===== src/rtl/imem_loader_pkg.sv =====
// Shared types and constants for the instruction-memory loader.
// The optional LOADER_CHECKSUM_EN build adds the CHK trailer state.
package imem_loader_pkg;

  typedef enum logic [2:0] {
    HDR_HI  = 3'd0,
    HDR_LO  = 3'd1,
    PAYLOAD = 3'd2,
    FIN     = 3'd3,
    CHK     = 3'd4,
    RUN     = 3'd5,
    ERR     = 3'd6
  } state_t;

  localparam int HDR_BYTES      = 2;
  localparam int BYTES_PER_WORD = 4;
  localparam int HDR_BITS       = 8 * HDR_BYTES;

  // States in which a stream byte may be taken.
  function automatic logic accepts_input(state_t s);
    return (s == HDR_HI) || (s == HDR_LO) || (s == PAYLOAD) || (s == CHK);
  endfunction

endpackage


===== src/rtl/imem_loader_if.sv =====
// Stream input plus imem write port and status of the loader.
// Handshake: a byte moves on a rising edge where in_valid & in_ready are both 1.
interface imem_loader_if;
  logic [7:0]  in_data;
  logic        in_valid;
  logic        in_ready;
  logic [31:0] write_address;
  logic [7:0]  write_data;
  logic        We;
  logic        pc_enable;
  logic        busy;
  logic        done;
  logic        error;

  modport master (
    output in_data, in_valid,
    input  in_ready, write_address, write_data, We, pc_enable, busy, done, error
  );

  modport slave (
    input  in_data, in_valid,
    output in_ready, write_address, write_data, We, pc_enable, busy, done, error
  );
endinterface


===== src/rtl/imem_loader_csum8.sv =====
// 8-bit modulo-256 running sum of payload bytes, cleared at frame start.
module loader_csum8 (
  input  logic       clk,
  input  logic       rst,
  input  logic       clr_i,
  input  logic       en_i,
  input  logic [7:0] byte_i,
  output logic [7:0] sum_o
);
  logic [7:0] sum_q, sum_d;

  always_comb begin
    sum_d = sum_q;
    if (clr_i)     sum_d = 8'h00;
    else if (en_i) sum_d = sum_q + byte_i;
  end

  always_ff @(posedge clk) begin
    if (rst) sum_q <= 8'h00;
    else     sum_q <= sum_d;
  end

  assign sum_o = sum_q;
endmodule


===== src/rtl/imem_loader.sv =====
// Framed byte-stream loader: 16-bit word count then payload, one imem byte write per cycle.
// Define LOADER_CHECKSUM_EN to require an 8-bit sum trailer before releasing the core.
module imem_loader
  import imem_loader_pkg::*;
#(
  parameter logic [31:0] BASE_ADDR = 32'h0000_0000,
  parameter int          MAX_WORDS = 256
) (
  input  logic      clk,
  input  logic      rst,
  imem_loader_if.slave bus,
  output state_t    state_o
);
  localparam int IDX_W = $clog2(BYTES_PER_WORD * MAX_WORDS) + 1;

  state_t             state_q, state_d;
  logic [7:0]         count_hi_q, count_hi_d;
  logic [IDX_W-1:0]   idx_q, idx_d;
  logic [IDX_W-1:0]   left_q, left_d;
  logic [31:0]        addr_q, addr_d;
  logic [7:0]         data_q, data_d;
  logic               we_q, we_d;
  logic               rdy_q;
  logic               xfer;
  logic [HDR_BITS-1:0] hdr_count;

  assign xfer      = bus.in_valid & rdy_q;
  assign hdr_count = {count_hi_q, bus.in_data};

`ifdef LOADER_CHECKSUM_EN
  logic [7:0] sum;

  loader_csum8 u_csum (
    .clk    (clk),
    .rst    (rst),
    .clr_i  ((state_q == HDR_LO) && xfer),
    .en_i   ((state_q == PAYLOAD) && xfer),
    .byte_i (bus.in_data),
    .sum_o  (sum)
  );
`endif

  always_comb begin
    state_d    = state_q;
    count_hi_d = count_hi_q;
    idx_d      = idx_q;
    left_d     = left_q;
    addr_d     = addr_q;
    data_d     = data_q;
    we_d       = 1'b0;
    case (state_q)
      HDR_HI: begin
        if (xfer) begin
          count_hi_d = bus.in_data;
          state_d    = HDR_LO;
        end
      end
      HDR_LO: begin
        if (xfer) begin
          if (32'(hdr_count) > 32'(MAX_WORDS)) begin
            state_d = ERR;
          end else if (hdr_count == '0) begin
            state_d = FIN;
          end else begin
            state_d = PAYLOAD;
            idx_d   = '0;
            left_d  = IDX_W'(32'(hdr_count) * 32'(BYTES_PER_WORD));
          end
        end
      end
      PAYLOAD: begin
        if (xfer) begin
          we_d   = 1'b1;
          data_d = bus.in_data;
          // Address wraps mod 2^32 by plain 32-bit addition.
          addr_d = BASE_ADDR + 32'(idx_q);
          idx_d  = idx_q + 1'b1;
          left_d = left_q - 1'b1;
          if (left_q == IDX_W'(1)) state_d = FIN;
        end
      end
      FIN: begin
`ifdef LOADER_CHECKSUM_EN
        state_d = CHK;
`else
        state_d = RUN;
`endif
      end
`ifdef LOADER_CHECKSUM_EN
      CHK: begin
        if (xfer) state_d = (bus.in_data == sum) ? RUN : ERR;
      end
`endif
      RUN:     state_d = RUN;
      ERR:     state_d = ERR;
      default: state_d = ERR;
    endcase
  end

  always_ff @(posedge clk) begin
    if (rst) begin
      state_q    <= HDR_HI;
      count_hi_q <= 8'h00;
      idx_q      <= '0;
      left_q     <= '0;
      addr_q     <= BASE_ADDR;
      data_q     <= 8'h00;
      we_q       <= 1'b0;
      rdy_q      <= 1'b0;
    end else begin
      state_q    <= state_d;
      count_hi_q <= count_hi_d;
      idx_q      <= idx_d;
      left_q     <= left_d;
      addr_q     <= addr_d;
      data_q     <= data_d;
      we_q       <= we_d;
      // Registered decode of the next state keeps in_ready low through the reset cycle.
      rdy_q      <= accepts_input(state_d);
    end
  end

  assign bus.in_ready      = rdy_q;
  assign bus.write_address = addr_q;
  assign bus.write_data    = data_q;
  assign bus.We            = we_q;
  assign bus.pc_enable     = (state_q == RUN);
  assign bus.done          = (state_q == RUN);
  assign bus.error         = (state_q == ERR);
  assign bus.busy          = (state_q == HDR_LO) || (state_q == PAYLOAD) ||
                             (state_q == FIN)    || (state_q == CHK);
  assign state_o           = state_q;
endmodule

===== src/flat_wrapper.sv =====
// flat-port wrapper written by rule: the top's interface ports become plain ports
module imem_loader_flat import imem_loader_pkg::*;
#(
  parameter logic [31:0] BASE_ADDR = 32'h0000_0000,
  parameter int          MAX_WORDS = 256
)
  (clk, rst, state_o, bus_in_data, bus_in_valid, bus_in_ready, bus_write_address, bus_write_data, bus_We, bus_pc_enable, bus_busy, bus_done, bus_error);
  imem_loader_if bus_i ();
  input  logic clk;
  input  logic rst;
  output state_t state_o;
  input wire logic [$bits(bus_i.in_data)-1:0] bus_in_data;
  input wire logic [$bits(bus_i.in_valid)-1:0] bus_in_valid;
  output wire logic [$bits(bus_i.in_ready)-1:0] bus_in_ready;
  output wire logic [$bits(bus_i.write_address)-1:0] bus_write_address;
  output wire logic [$bits(bus_i.write_data)-1:0] bus_write_data;
  output wire logic [$bits(bus_i.We)-1:0] bus_We;
  output wire logic [$bits(bus_i.pc_enable)-1:0] bus_pc_enable;
  output wire logic [$bits(bus_i.busy)-1:0] bus_busy;
  output wire logic [$bits(bus_i.done)-1:0] bus_done;
  output wire logic [$bits(bus_i.error)-1:0] bus_error;
  assign bus_i.in_data = bus_in_data;
  assign bus_i.in_valid = bus_in_valid;
  assign bus_in_ready = bus_i.in_ready;
  assign bus_write_address = bus_i.write_address;
  assign bus_write_data = bus_i.write_data;
  assign bus_We = bus_i.We;
  assign bus_pc_enable = bus_i.pc_enable;
  assign bus_busy = bus_i.busy;
  assign bus_done = bus_i.done;
  assign bus_error = bus_i.error;
  imem_loader #(.BASE_ADDR(BASE_ADDR), .MAX_WORDS(MAX_WORDS)) u_core (.clk(clk), .rst(rst), .bus(bus_i), .state_o(state_o));
endmodule

===== config.mk =====
export PLATFORM = ihp-sg13g2
export DESIGN_NAME = imem_loader_flat
export DESIGN_NICKNAME = d
export VERILOG_FILES = /design/src/rtl/imem_loader_pkg.sv /design/src/rtl/imem_loader_if.sv /design/src/rtl/imem_loader_csum8.sv /design/src/rtl/imem_loader.sv /design/src/flat_wrapper.sv
export SDC_FILE = /design/constraint.sdc
export NUM_CORES = 1
export LEC_CHECK = 0
export ABC_AREA = 1
export BUFFER_PORTS_ARGS = -buffer_cell sg13g2_buf_2
export CORE_MARGIN = 24
export CORE_UTILIZATION = 50
export DETAILED_ROUTE_END_ITERATION = 12
export PLACE_DENSITY = 0.77
export SLEW_MARGIN = 0
export SYNTH_ARGS = -nofsm -noshare
export SYNTH_HDL_FRONTEND = slang
export SYNTH_HIERARCHICAL = 1
export SYNTH_SLANG_ARGS = --single-unit

===== constraint.sdc =====
create_clock -name clk -period 1.26 [get_ports clk]
set_input_delay 0.252 -clock clk [delete_from_list [all_inputs] [get_ports clk]]
set_output_delay 0.252 -clock clk [all_outputs]
set_load 0.05 [all_outputs]

After elaboration in Yosys (flattened, before gate mapping)
Cells that the tools add are included.

Bitwise logic cells: 2. Multiplexer cells: 18. Add/subtract/negate cells: 2. Eq/ne operators: 14. $lt $le $gt $ge: 1. Reductions and logical operators: 15.

Operators by type and width (number): $mux 11 (8); $pmux 11 s2 (2); $gt 16x9->1 const B (1); $logic_not 16->1 (1); $mux 3 (5); $eq 3x3->1 const B (4); $pmux 3 s4 (1); $add 11x1->11 const B (1); $eq 11x1->1 const B (1); $sub 11x1->11 const B (1); $eq 3x2->1 const B (3); $eq 3x1->1 const B (2); $logic_not 3->1 (2); $logic_or 1x1->1 (6); $reduce_and 5->1 (1); $ne 2x1->1 const B (2); $ne 2x2->1 const B (2); $reduce_and 2->1 (2); $reduce_or 2->1 (2); $mux 1 (2); $reduce_bool 2->1 (1); $and 1x1->1 (1); $not 1->1 (1).

Flip-flop bits (word level): 54. Word-level logic and storage cells: 60. Input port bits: 11. Output and inout port bits: 49.

Longest topological paths before layout
Gate-level depths: netlist of run 1.

Word-level depth: 9. Gate-level depth with buffers: 12. Depth with buffers taken out: 11.

Least setup slack after synthesis of run 1
No wires, ideal clock.

Path kind: register to output. Start: register u_core.state_q[2], in the netlist u_core/state_o[2]. End: output bus_pc_enable. Arrival time: 1334 ps. Required time: 1008 ps. Setup slack: -326 ps. Buffers on the path: 1. Cell stages (with the launch flop): 4. Path through: dfrbpq_1 -> inv_1 -> nor3_1 -> buf_1.

Word-level cells in the longest chain between the ends: 1.

Ends and longest elaborated chain: start: declaration (RTL line imem_loader.sv:16) `state_t state_q, state_d;`; start signal: assignment (RTL line imem_loader.sv:111) `state_q <= state_d;`; $eq 3x3->1; end: declaration (RTL line flat_wrapper.sv:18) `output wire logic [$bits(bus_i.pc_enable)-1:0] bus_pc_enable;`.

No other way between the ends.

Worst setup path in the final report of run 1
Start: register u_core.count_hi_q[4]. End: register u_core.idx_q[3].

Word-level cells in the longest chain between the ends: 3. Elaborated cells on any way between the ends: 5. Classes of those cells: order compare (1); eq/ne (2); reduce/logical (2).

Ends and longest elaborated chain: start: declaration (RTL line imem_loader.sv:17) `logic [7:0] count_hi_q, count_hi_d;`; start signal: assignment (RTL line imem_loader.sv:112) `count_hi_q <= count_hi_d;`; $gt 16x9->1 or $logic_not 16->1 (tied branches) (RTL line imem_loader.sv:60, imem_loader.sv:62); $ne 2x2->1 (no line); $reduce_and 5->1 (no line) *; end signal: assignment (RTL line imem_loader.sv:113) `idx_q <= idx_d;`; end: declaration (RTL line imem_loader.sv:18) `logic [IDX_W-1:0] idx_q, idx_d;`.

Mark *: on every way between the ends. The rest lies on a longest branch, timed or not. A chain may end at the register's enable or synchronous reset.

==> impl_metrics.env, run 1 <==
export IMPL_maxSlewViolCount=0
export IMPL_dp_final_hpwl_mm=8.17
export IMPL_leakagePower_uw=0.232
export IMPL_worst_path_max_fanout=5
export IMPL_route_detailed_drc=0
export IMPL_cp_data_required_time_ns=1.37
export IMPL_wl_metal4_um=279
export IMPL_finClkSkew_ns=0.0101
export IMPL_grt_pass1_wl_mm=15.7
export IMPL_relSlewSlack_pct=90.4
export IMPL_clock_latency_ns=0.24
export IMPL_synth_area_leader_cell="dfrbpq_1"
export IMPL_nets=517
export IMPL_synth_area_per_cell_um2=14.3
export IMPL_netlist_area_leader_share_pct=51.5
export IMPL_cts_sinks=54
export IMPL_metal2_length_mm=5.81
export IMPL_num_io_pins=60
export IMPL_fp_dieH_um=149
export IMPL_peakVddDrop_mv=4.96
export IMPL_crit_path_end_kind="register"
export IMPL_start_kind="register"
export IMPL_die_x_um=149
export IMPL_io_buffers=38
export IMPL_hold_viol_final=0
export IMPL_drv_fanout=0
export IMPL_clk_pin_slew_worst_paths_ns=0.05
export IMPL_finalSetupViolCount=0
export IMPL_p_total_uw=3930
export IMPL_tap_cells=0
export IMPL_antenna_cells=0
export IMPL_cts_tree="built"
export IMPL_critPathKind="reg -> reg"
export IMPL_rows=26
export IMPL_slowest_stage="dfrbpq_2"
export IMPL_overflow=0
export IMPL_hp_class="in -> reg"
export IMPL_gp_congestion=0.493
export IMPL_vias=2603
export IMPL_setup_ws_ns=0.0105
export IMPL_netlist_top_cells_area="dfrbpq_1 51%, a21oi_1 9.0%, o21ai_1 7.2%"
export IMPL_slowest_delay_ns=0.19
export IMPL_tightest_slew_ns=0.240
export IMPL_initial_core_util_pct=51.6
export IMPL_cts_root_buf="buf_4"
export IMPL_max_cap_violations=0
export IMPL_dieArea_um2=22300
export IMPL_core_um2=9950
export IMPL_seq_area_frac_synth_pct=51.5
export IMPL_synth_top_cells_by_count="54 x dfrbpq_1, 51 x a21oi_1, 41 x nor2_1, 41 x o21ai_1, 40 x inv_1"
export IMPL_avgRoutedWirePerCell_um=20.1
export IMPL_ys_ff_latch=54
export IMPL_first_pass_iters=4
export IMPL_rsz0062_at_grt="yes"
export IMPL_syn_area_um2=5140
export IMPL_status="finished, final reports clean"
export IMPL_grt_use_total_pct=6.18
export IMPL_wl_metal3_mm=4.20
export IMPL_critPathArrivalTime_ns=1.36
export IMPL_routed_wl_mm=10.3
export IMPL_post_place_ws_ns=-0.137
export IMPL_fin_crit_ns=1.25
export IMPL_cts_made_buffers=9
export IMPL_cp_cell_sequence="nor2_2, nand2_2, nor2_2, nand2_2, nand2_2, nand3_1, nand2_2, buf_8, buf_1, nor2_1, nor3_2"
export IMPL_period_share_pct=99.2
export IMPL_yosys_warnings=4
export IMPL_syn_inst=359
export IMPL_crit_buf_inv=2
export IMPL_cts_buffer_depth=2
export IMPL_holdWs_ns=0.270
export IMPL_yosysMostFrequentCell="dfrbpq_1"
export IMPL_yosysUniqueCellTypes=26
export IMPL_critPathTopFamily="simple AND/OR/NAND/NOR gates"
export IMPL_vias_per_cell=5.09
export IMPL_antenna_found_initial=0
export IMPL_power_density_nw_per_um2=589
export IMPL_syn_to_final_growth_pct=29.8
export IMPL_crit_path_frequent_cell="nand2_2"
export IMPL_htree_levels=3
export IMPL_grt_pass1_vias=2651
export IMPL_synth_ff_type="dfrbpq_1"
export IMPL_postRouteAntennaNets=0
export IMPL_max_freq_mhz=800
export IMPL_final_layout_size_suffix_gt1_share_pct=22.5
export IMPL_grt_max_degree=9
export IMPL_initialDrtViolationCount=177
==> worst min-delay path, cell delays in order <==
cell     delay (ns)
buf_2          0.06
buf_1          0.08
inv_1          0.04
a21oi_1        0.05
==> area by class of cell <==
type	instances	area, µm²
repair buffers	100	931
fillers	532	3280
clock inverters	2	10.9
flip-flops and latches	54	2670
clock buffers	14	167
tie cells	75	544
inverters	43	243
multi-input cells	223	2100
==> power by group <==
part	internal, µW	total (µW)	switching [µW]
Combinational	261	741	479
Sequential	2450	2510	54.3
Clock	313	685	372
Total	3030	3930	906
==> routing by layer <==
metal / share of wire [%] / GRT usage (%)
Metal4: 2.7 / 0
Metal5: 0 / 0
Metal2: 56 / 15.9
Metal3: 41 / 9.55
==> sequential cells by signal, summed over array words and instances, names as in the netlist <==
register	flops
u_core/bus.write_address	11
u_core/idx_q	11
u_core/left_q	11
u_core/bus.write_data	8
u_core/count_hi_q	8
u_core/state_o	3
u_core/bus.We	1
u_core/bus.in_ready	1
==> final timing paths <==
| check | startpoint | cells after the start | slack (ns) | endpoint |
|---|---|---|---|---|
| worst min register to register | u_core/count_hi_q[4]$_SDFFE_PP0P_ | 2 | 0.31 | u_core/count_hi_q[4]$_SDFFE_PP0P_ |
| worst max register to register | u_core/count_hi_q[4]$_SDFFE_PP0P_ | 11 | 0.01 | u_core/idx_q[3]$_SDFFE_PP0P_ |
| worst max-delay path | u_core/count_hi_q[4]$_SDFFE_PP0P_ | 11 | 0.01 | u_core/idx_q[3]$_SDFFE_PP0P_ |
| worst min-delay path | bus_in_data[6] | 4 | 0.27 | u_core/bus.write_data[6]$_SDFFE_PP0P_ |
==> through the flow <==
step / std cells / setup TNS [ns] / util (%) / cell area [µm²]
4_1_cts: 506 / 0 / 64.6 / 6430
6_report: 511 / 0 / 67.0 / 6670
3_5_place_dp: 489 / -2.09 / 62.6 / 6230
5_1_grt: 511 / -0.849 / 67.0 / 6670
3_3_place_gp: 489 / -1.12 / 62.6 / 6230
2_1_floorplan: 432 / -0.0111 / - / 5690
==> repair_timing <==
action,CTS,global route
hold buffers,0,0
gates resized for setup,4,42
pin swaps,1,17
setup endpoints to repair,22,22
setup buffers,1,5
cloned,0,0
==> cells by family (layout without fill, tap and decap cells) <==
group           after synthesis  count (layout)  share of synthesized area [%]
compound gates               93              93                           16.5
xor+xnor                      7               7                           1.98
buf+inv                      80             159                           10.1
flops                        54              54                           51.5
other cells                   2              75                          0.282
simple gates                123             123                           19.7
==> cell usage in the layout (no fill, tap or decap), types with 13 or more instances in the layout <==
cell / netlist / layout
a21oi_1: 51 / 50
buf_1: 33 / 49
tiehi: 1 / 54
nand3_1: 13 / 13
nand2_1: 33 / 24
o21ai_1: 41 / 41
dfrbpq_2: 0 / 14
tielo: 1 / 21
buf_2: 3 / 47
inv_1: 40 / 42
dfrbpq_1: 54 / 40
nor2_1: 41 / 33
Power figures use the tool's default switching activity.
==> run 2: changes to the inputs <==
--- a/config.mk
+++ b/config.mk
@@ -5,12 +5,12 @@
 export SDC_FILE = /design/constraint.sdc
 export NUM_CORES = 1
 export LEC_CHECK = 0
-export ABC_AREA = 1
+export ABC_AREA = 0
 export BUFFER_PORTS_ARGS = -buffer_cell sg13g2_buf_2
 export CORE_MARGIN = 24
-export CORE_UTILIZATION = 50
+export CORE_UTILIZATION = 51
 export DETAILED_ROUTE_END_ITERATION = 12
-export PLACE_DENSITY = 0.77
+export PLACE_DENSITY = 0.78
 export SLEW_MARGIN = 0
 export SYNTH_ARGS = -nofsm -noshare
 export SYNTH_HDL_FRONTEND = slang
==> impl_metrics.env, run 2 <==
export IMPL_yosysMostFrequentCell="nand2_1"
export IMPL_multi_input_area_um2=2610
export IMPL_nets=548
export IMPL_htree_levels=3
export IMPL_status="finished with violations"
export IMPL_p_total_uw=3560
export IMPL_synth_ff_type="dfrbpq_1"
export IMPL_synth_area_leader_cell="dfrbpq_1"
export IMPL_tap_cells=0
export IMPL_tightest_slew_ns=0.253
export IMPL_cts_root_buf="buf_4"
export IMPL_cts_sinks=54
export IMPL_finalSetupViolCount=3
export IMPL_dp_final_hpwl_mm=9.64
export IMPL_die_x_um=154
export IMPL_critPathArrivalTime_ns=1.39
export IMPL_wl_metal4_um=614
export IMPL_start_kind="register"
export IMPL_seq_area_um2=2650
export IMPL_fin_area_um2=7000
export IMPL_pwr_share_comb_pct=13.3
export IMPL_rows=27
export IMPL_cp_cell_sequence="nand2b_2, buf_2, nor2_2, a221oi_1, buf_2, and2_2, buf_8, a21o_1"
export IMPL_netlist_area_leader_share_pct=46.6
export IMPL_grt_pass1_wl_mm=18.8
export IMPL_metal2_length_mm=6.47
export IMPL_slowest_delay_ns=0.23
export IMPL_reg2reg_from="u_core/state_o[1]$_SDFF_PP0_"
export IMPL_syn_inst=395
export IMPL_io_buffers=38
export IMPL_power_density_nw_per_um2=508
export IMPL_relSlewSlack_pct=89.9
export IMPL_syn_to_final_growth_pct=23.3
export IMPL_route_detailed_drc=0
export IMPL_holdPathStages=3
export IMPL_crit_buf_inv=3
export IMPL_postRouteAntennaNets=0
export IMPL_initial_core_util_pct=53.0
export IMPL_crit_path_frequent_cell="buf_2"
export IMPL_max_freq_mhz=791
export IMPL_cts_tree="built"
export IMPL_finClkSkew_ns=0.0151
export IMPL_hold_viol_final=0
export IMPL_period_share_pct=100
export IMPL_grt_max_degree=9
export IMPL_dieArea_um2=23600
export IMPL_grt_pass1_vias=2891
export IMPL_overflow=0
export IMPL_layout_commonest_cell="nand2_1"
export IMPL_syn_area_um2=5680
export IMPL_ys_ff_latch=54
export IMPL_synth_area_per_cell_um2=14.4
export IMPL_rsz0062_at_grt="yes"
export IMPL_setup_ws_ns=-0.00399
export IMPL_leakagePower_uw=0.259
export IMPL_clock_latency_ns=0.25
export IMPL_drv_fanout=0
export IMPL_violations="negative setup slack"
export IMPL_hp_class="in -> reg"
export IMPL_final_cell_mix="83 x nand2_1, 58 x a21oi_1, 57 x buf_1"
export IMPL_critPathKind="reg -> reg"
export IMPL_num_io_pins=60
export IMPL_first_pass_iters=4
export IMPL_p_seq_share_pct=67.0
export IMPL_critPathTopFamily="buffers and inverters"
export IMPL_max_cap_violations=0
export IMPL_final_cells=542
export IMPL_yosys_warnings=4
export IMPL_clk_pin_slew_worst_paths_ns=0.05
export IMPL_wl_metal3_mm=5.19
export IMPL_p_int_uw=2830
export IMPL_place_inst=522
export IMPL_initialDrtViolationCount=224
export IMPL_avgRoutedWirePerCell_um=22.6
export IMPL_tns_ns=-0.00793
export IMPL_fin_crit_ns=1.26
export IMPL_r2r_end="u_core/left_q[4]$_SDFFE_PP0P_"
export IMPL_vias_per_cell=5.64
export IMPL_peakVddDrop_mv=6.31
export IMPL_rr_worst_depth=8
export IMPL_switching_share_pct=20.6
export IMPL_cp_depth=8
export IMPL_post_place_ws_ns=-0.153
export IMPL_cts_buffer_depth=2
export IMPL_rrSetupSlack_ns=-0.004
export IMPL_antenna_found_initial=0
export IMPL_crit_path_end_kind="register"
export IMPL_vias=3056
export IMPL_fill_cells=592
export IMPL_worst_path_max_fanout=8
export IMPL_antenna_cells=0
export IMPL_power_switching_uw=733
export IMPL_synth_top_cells_by_count="84 x nand2_1, 59 x a21oi_1, 54 x dfrbpq_1"
export IMPL_gp_congestion=0.502
export IMPL_cts_made_buffers=9
export IMPL_maxSlewViolCount=0
export IMPL_seq_area_frac_synth_pct=46.6
export IMPL_routed_wl_mm=12.3
export IMPL_hp_start="rst"
export IMPL_netlist_top_cells_area="dfrbpq_1 47%, nand2_1 11%, a21oi_1 9.4%"
export IMPL_placedInstanceArea_um2=6680
export IMPL_holdPathEnd="u_core/idx_q[0]$_SDFFE_PP0P_"
export IMPL_yosysUniqueCellTypes=33
export IMPL_final_layout_size_suffix_gt1_share_pct=15.7
export IMPL_fp_dieH_um=154
export IMPL_grt_use_total_pct=6.99
export IMPL_core_um2=10700
export IMPL_slowest_stage="dfrbpq_2"
export IMPL_clock_power_share_pct=19.8
export IMPL_cp_data_required_time_ns=1.39
[run 2: changes by cell type after synthesis, moves of 5 or more]
cell and delta:
o21ai_1 -12, buf_1 +5, nor4_1 +6, inv_1 -28, nor3_1 -10, nand3_1 -7, nand2_1 +51, a21oi_1 +8
a21o_1 +9, nand2b_1 +8, nor2_1 -24
[run 2: worst max-delay path by stage]
stage / startpoint / end / slack (ns)
2_1_floorplan: u_core/state_o[2]$_SDFF_PP0_ / u_core/left_q[2]$_SDFFE_PP0P_ / 0.004
3_3_place_gp: bus_in_data[4] / u_core/idx_q[5]$_SDFFE_PP0P_ / -0.11
3_5_place_dp: bus_in_data[4] / u_core/idx_q[5]$_SDFFE_PP0P_ / -0.15
4_1_cts: u_core/state_o[2]$_SDFF_PP0_ / bus_done / 0.04
5_1_grt: u_core/state_o[1]$_SDFF_PP0_ / u_core/idx_q[5]$_SDFFE_PP0P_ / -0.06
6_report: u_core/state_o[1]$_SDFF_PP0_ / u_core/left_q[4]$_SDFFE_PP0P_ / -0.004
[run 2: kinds of logic after synthesis]
kind of cell / count (synthesis) / share of synthesized area, %
compound gates: 104 / 17.7
xor+xnor: 1 / 0.256
buf+inv: 60 / 8.46
flops: 54 / 46.6
mux: 1 / 0.319
other cells: 2 / 0.256
simple gates: 173 / 26.4
[run 2: layer usage]
layer,track usage (%),vias up,part of all wire [%]
Metal3,10.3,114,42
Metal1,-,1580,-
Metal2,18.6,1360,53
Metal4,0.0576,2,5.0
Metal5,0,-,0.049
[run 2: layout make-up]
cell class	count	area share, %
Timing Repair Buffer	106	13.6
Clock buffer	14	2.38
Tie cell	75	7.77
Multi-Input combinational cell	279	37.3
Clock inverter	2	0.155
Sequential cell	54	37.9
Inverter	12	0.959
[run 2: worst min-delay path: stages]
cell	delay (ns)
buf_2	0.07
a21oi_1	0.04
mux2_1	0.11
[run 2: power by group through the flow]
| stage | Clock (µW) | Sequential (µW) | Combinational (µW) |
|---|---|---|---|
| 5_1_grt | 805 | 2380 | 515 |
| 3_3_place_gp | 0 | 2410 | 420 |
| 3_5_place_dp | 0 | 2420 | 425 |
| 6_report | 703 | 2380 | 473 |
| 2_1_floorplan | 0 | 2430 | 307 |
| 4_1_cts | 727 | 2380 | 432 |
[run 2: metrics by stage]
stage	hold WS, ns	utilization, %
2_1_floorplan	0.272	-
3_3_place_gp	0.283	62.2
3_5_place_dp	0.286	62.2
4_1_cts	0.248	64.1
5_1_grt	0.243	65.3
6_report	0.260	65.3
[run 2: timing repair]
item	CTS	global route
setup endpoints to repair	7	27
hold buffers	0	0
setup buffers	0	4
resized for setup	3	19
cloned	0	0
pin swaps	0	5
==> run 3: changes to the inputs <==
--- a/config.mk
+++ b/config.mk
@@ -7,6 +7,7 @@
 export LEC_CHECK = 0
 export ABC_AREA = 0
 export BUFFER_PORTS_ARGS = -buffer_cell sg13g2_buf_2
+export CORE_ASPECT_RATIO = 0.7
 export CORE_MARGIN = 24
 export CORE_UTILIZATION = 51
 export DETAILED_ROUTE_END_ITERATION = 12
==> impl_metrics.env, run 3 (same netlist as run 2, synthesis figures left out) <==
export IMPL_status="finished with violations"
export IMPL_violations="negative setup slack"
export IMPL_initial_core_util_pct=54.3
export IMPL_grt_use_total_pct=7.12
export IMPL_r2r_end="u_core/idx_q[5]$_SDFFE_PP0P_"
export IMPL_power_density_nw_per_um2=493
export IMPL_maxSlewViolCount=0
export IMPL_layout_commonest_cell="nand2_1"
export IMPL_fin_crit_ns=1.30
export IMPL_critPathKind="reg -> reg"
export IMPL_critPathArrivalTime_ns=1.43
export IMPL_route_detailed_drc=0
export IMPL_clk_pin_slew_worst_paths_ns=0.05
export IMPL_cts_made_buffers=9
export IMPL_crit_path_end_kind="register"
export IMPL_initialDrtViolationCount=238
export IMPL_nets=557
export IMPL_tightest_slew_ns=0.266
export IMPL_switching_share_pct=20.4
export IMPL_clock_power_share_pct=18.6
export IMPL_rrSetupSlack_ns=-0.04
export IMPL_tns_ns=-0.214
export IMPL_final_layout_size_suffix_gt1_share_pct=18.4
export IMPL_max_freq_mhz=767
export IMPL_reg2reg_from="u_core/count_hi_q[3]$_SDFFE_PP0P_"
export IMPL_antenna_found_initial=0
export IMPL_antenna_cells=0
export IMPL_period_share_pct=103
export IMPL_overflow=0
export IMPL_routed_wl_mm=13.0
export IMPL_worst_path_max_fanout=3
export IMPL_peakVddDrop_mv=8.79
export IMPL_max_cap_violations=0
export IMPL_num_io_pins=60
export IMPL_rsz0062_at_grt="yes"
export IMPL_tap_cells=0
export IMPL_relSlewSlack_pct=89.4
export IMPL_cts_buffer_depth=2
export IMPL_avgRoutedWirePerCell_um=23.7
export IMPL_core_um2=10500
export IMPL_finalSetupViolCount=9
export IMPL_die_x_um=174
export IMPL_grt_pass1_vias=3116
export IMPL_cts_root_buf="buf_4"
export IMPL_vias=3086
export IMPL_holdPathStages=2
export IMPL_power_switching_uw=738
export IMPL_hp_class="in -> reg"
export IMPL_postRouteAntennaNets=0
export IMPL_dp_final_hpwl_mm=10.1
export IMPL_setup_ws_ns=-0.0437
export IMPL_p_int_uw=2880
export IMPL_cp_data_required_time_ns=1.38
export IMPL_p_seq_share_pct=66.0
export IMPL_hp_start="rst"
export IMPL_leakagePower_uw=0.228
export IMPL_finClkSkew_ns=0.00676
export IMPL_htree_levels=3
export IMPL_grt_max_degree=9
export IMPL_cts_sinks=54
export IMPL_vias_per_cell=5.61
export IMPL_start_kind="register"
export IMPL_holdPathEnd="u_core/bus.We$_SDFF_PP0_"
export IMPL_pwr_share_comb_pct=15.4
export IMPL_grt_pass1_wl_mm=19.5
export IMPL_hold_viol_final=0
export IMPL_rr_worst_depth=7
export IMPL_drv_fanout=0
export IMPL_fp_dieH_um=136
export IMPL_holdWs_ns=0.242
export IMPL_dieArea_um2=23700
export IMPL_io_buffers=38
export IMPL_cts_hold_buf=0
export IMPL_first_pass_iters=4
export IMPL_gp_congestion=0.504
export IMPL_final_cell_mix="83 x nand2_1, 57 x buf_1, 54 x a21oi_1, 54 x tiehi, 48 x dfrbpq_1"
export IMPL_fill_cells=541
export IMPL_syn_to_final_growth_pct=29.1
export IMPL_rows=22
export IMPL_cts_tree="built"
export IMPL_clock_latency_ns=0.23
-- run 3: changes by cell type in the layout (fill, tap and decap cells not counted), moves of 3 or more --
cell     change
buf_8        +6
a21oi_1      -4
a21oi_2      +4
buf_2        -4
buf_16       +3
buf_4        +3
-- run 3: power by group through the flow --
stage	combinational, µW	sequential [µW]	clock [µW]
after floorplan	307	2430	0
after global placement	442	2410	0
after detailed placement	452	2420	0
after CTS	504	2380	698
after global routing	604	2380	761
final	557	2380	673
-- run 3: layout make-up --
| cell class | count | area [µm²] | share of cell area [%] |
|---|---|---|---|
| inverter | 12 | 67.1 | 0.915 |
| clock buffer | 13 | 160 | 2.18 |
| tie | 75 | 544 | 7.42 |
| clock inverter | 2 | 10.9 | 0.148 |
| multi-input combinational | 279 | 2650 | 36.2 |
| timing repair buffer | 115 | 1240 | 16.9 |
| sequential | 54 | 2660 | 36.2 |
-- run 3: repair_timing --
item / in CTS / in global routing
gates resized for setup: 24 / 24
setup buffers: 4 / 6
pin swaps: 8 / 12
setup endpoints to repair: 15 / 30
-- run 3: worst max-delay path by stage --
stage	start	to	slack (ns)
final	u_core/count_hi_q[3]$_SDFFE_PP0P_	u_core/idx_q[5]$_SDFFE_PP0P_	-0.04
after CTS	u_core/count_hi_q[6]$_SDFFE_PP0P_	u_core/idx_q[8]$_SDFFE_PP0P_	-0.03
after global placement	bus_in_data[0]	u_core/left_q[8]$_SDFFE_PP0P_	-0.15
after floorplan	u_core/state_o[2]$_SDFF_PP0_	u_core/left_q[2]$_SDFFE_PP0P_	0.004
after detailed placement	bus_in_data[4]	u_core/left_q[6]$_SDFFE_PP0P_	-0.34
after global routing	u_core/count_hi_q[3]$_SDFFE_PP0P_	u_core/left_q[8]$_SDFFE_PP0P_	-0.16
-- run 3: critical path, cell delays in order (launching register included) --
cell,delay [ns]
dfrbpq_2,0.20
nor4_2,0.17
nand2_2,0.08
a221oi_1,0.25
buf_8,0.15
buf_16,0.07
nand4_1,0.13
a21o_1,0.14
-- run 3: layer usage --
layer	wire, µm	vias to the layer above	track usage [%]
Metal1	-	1601	-
Metal3	5660	85	11.6
Metal5	19	-	0
Metal4	385	2	0.0390
Metal2	6980	1398	17.7
-- run 3: per-stage QoR --
stage	worst slack, ns	power [µW]	cell area [µm²]	utilization, %	std cells
floorplan	0.00422	2740	6220	-	468
global placement	-0.151	2860	6760	64.6	524
detailed placement	-0.341	2870	6760	64.7	525
CTS	-0.0274	3580	7130	68.1	544
global route	-0.156	3750	7330	70.1	550
finish	-0.0437	3610	7330	70.1	550
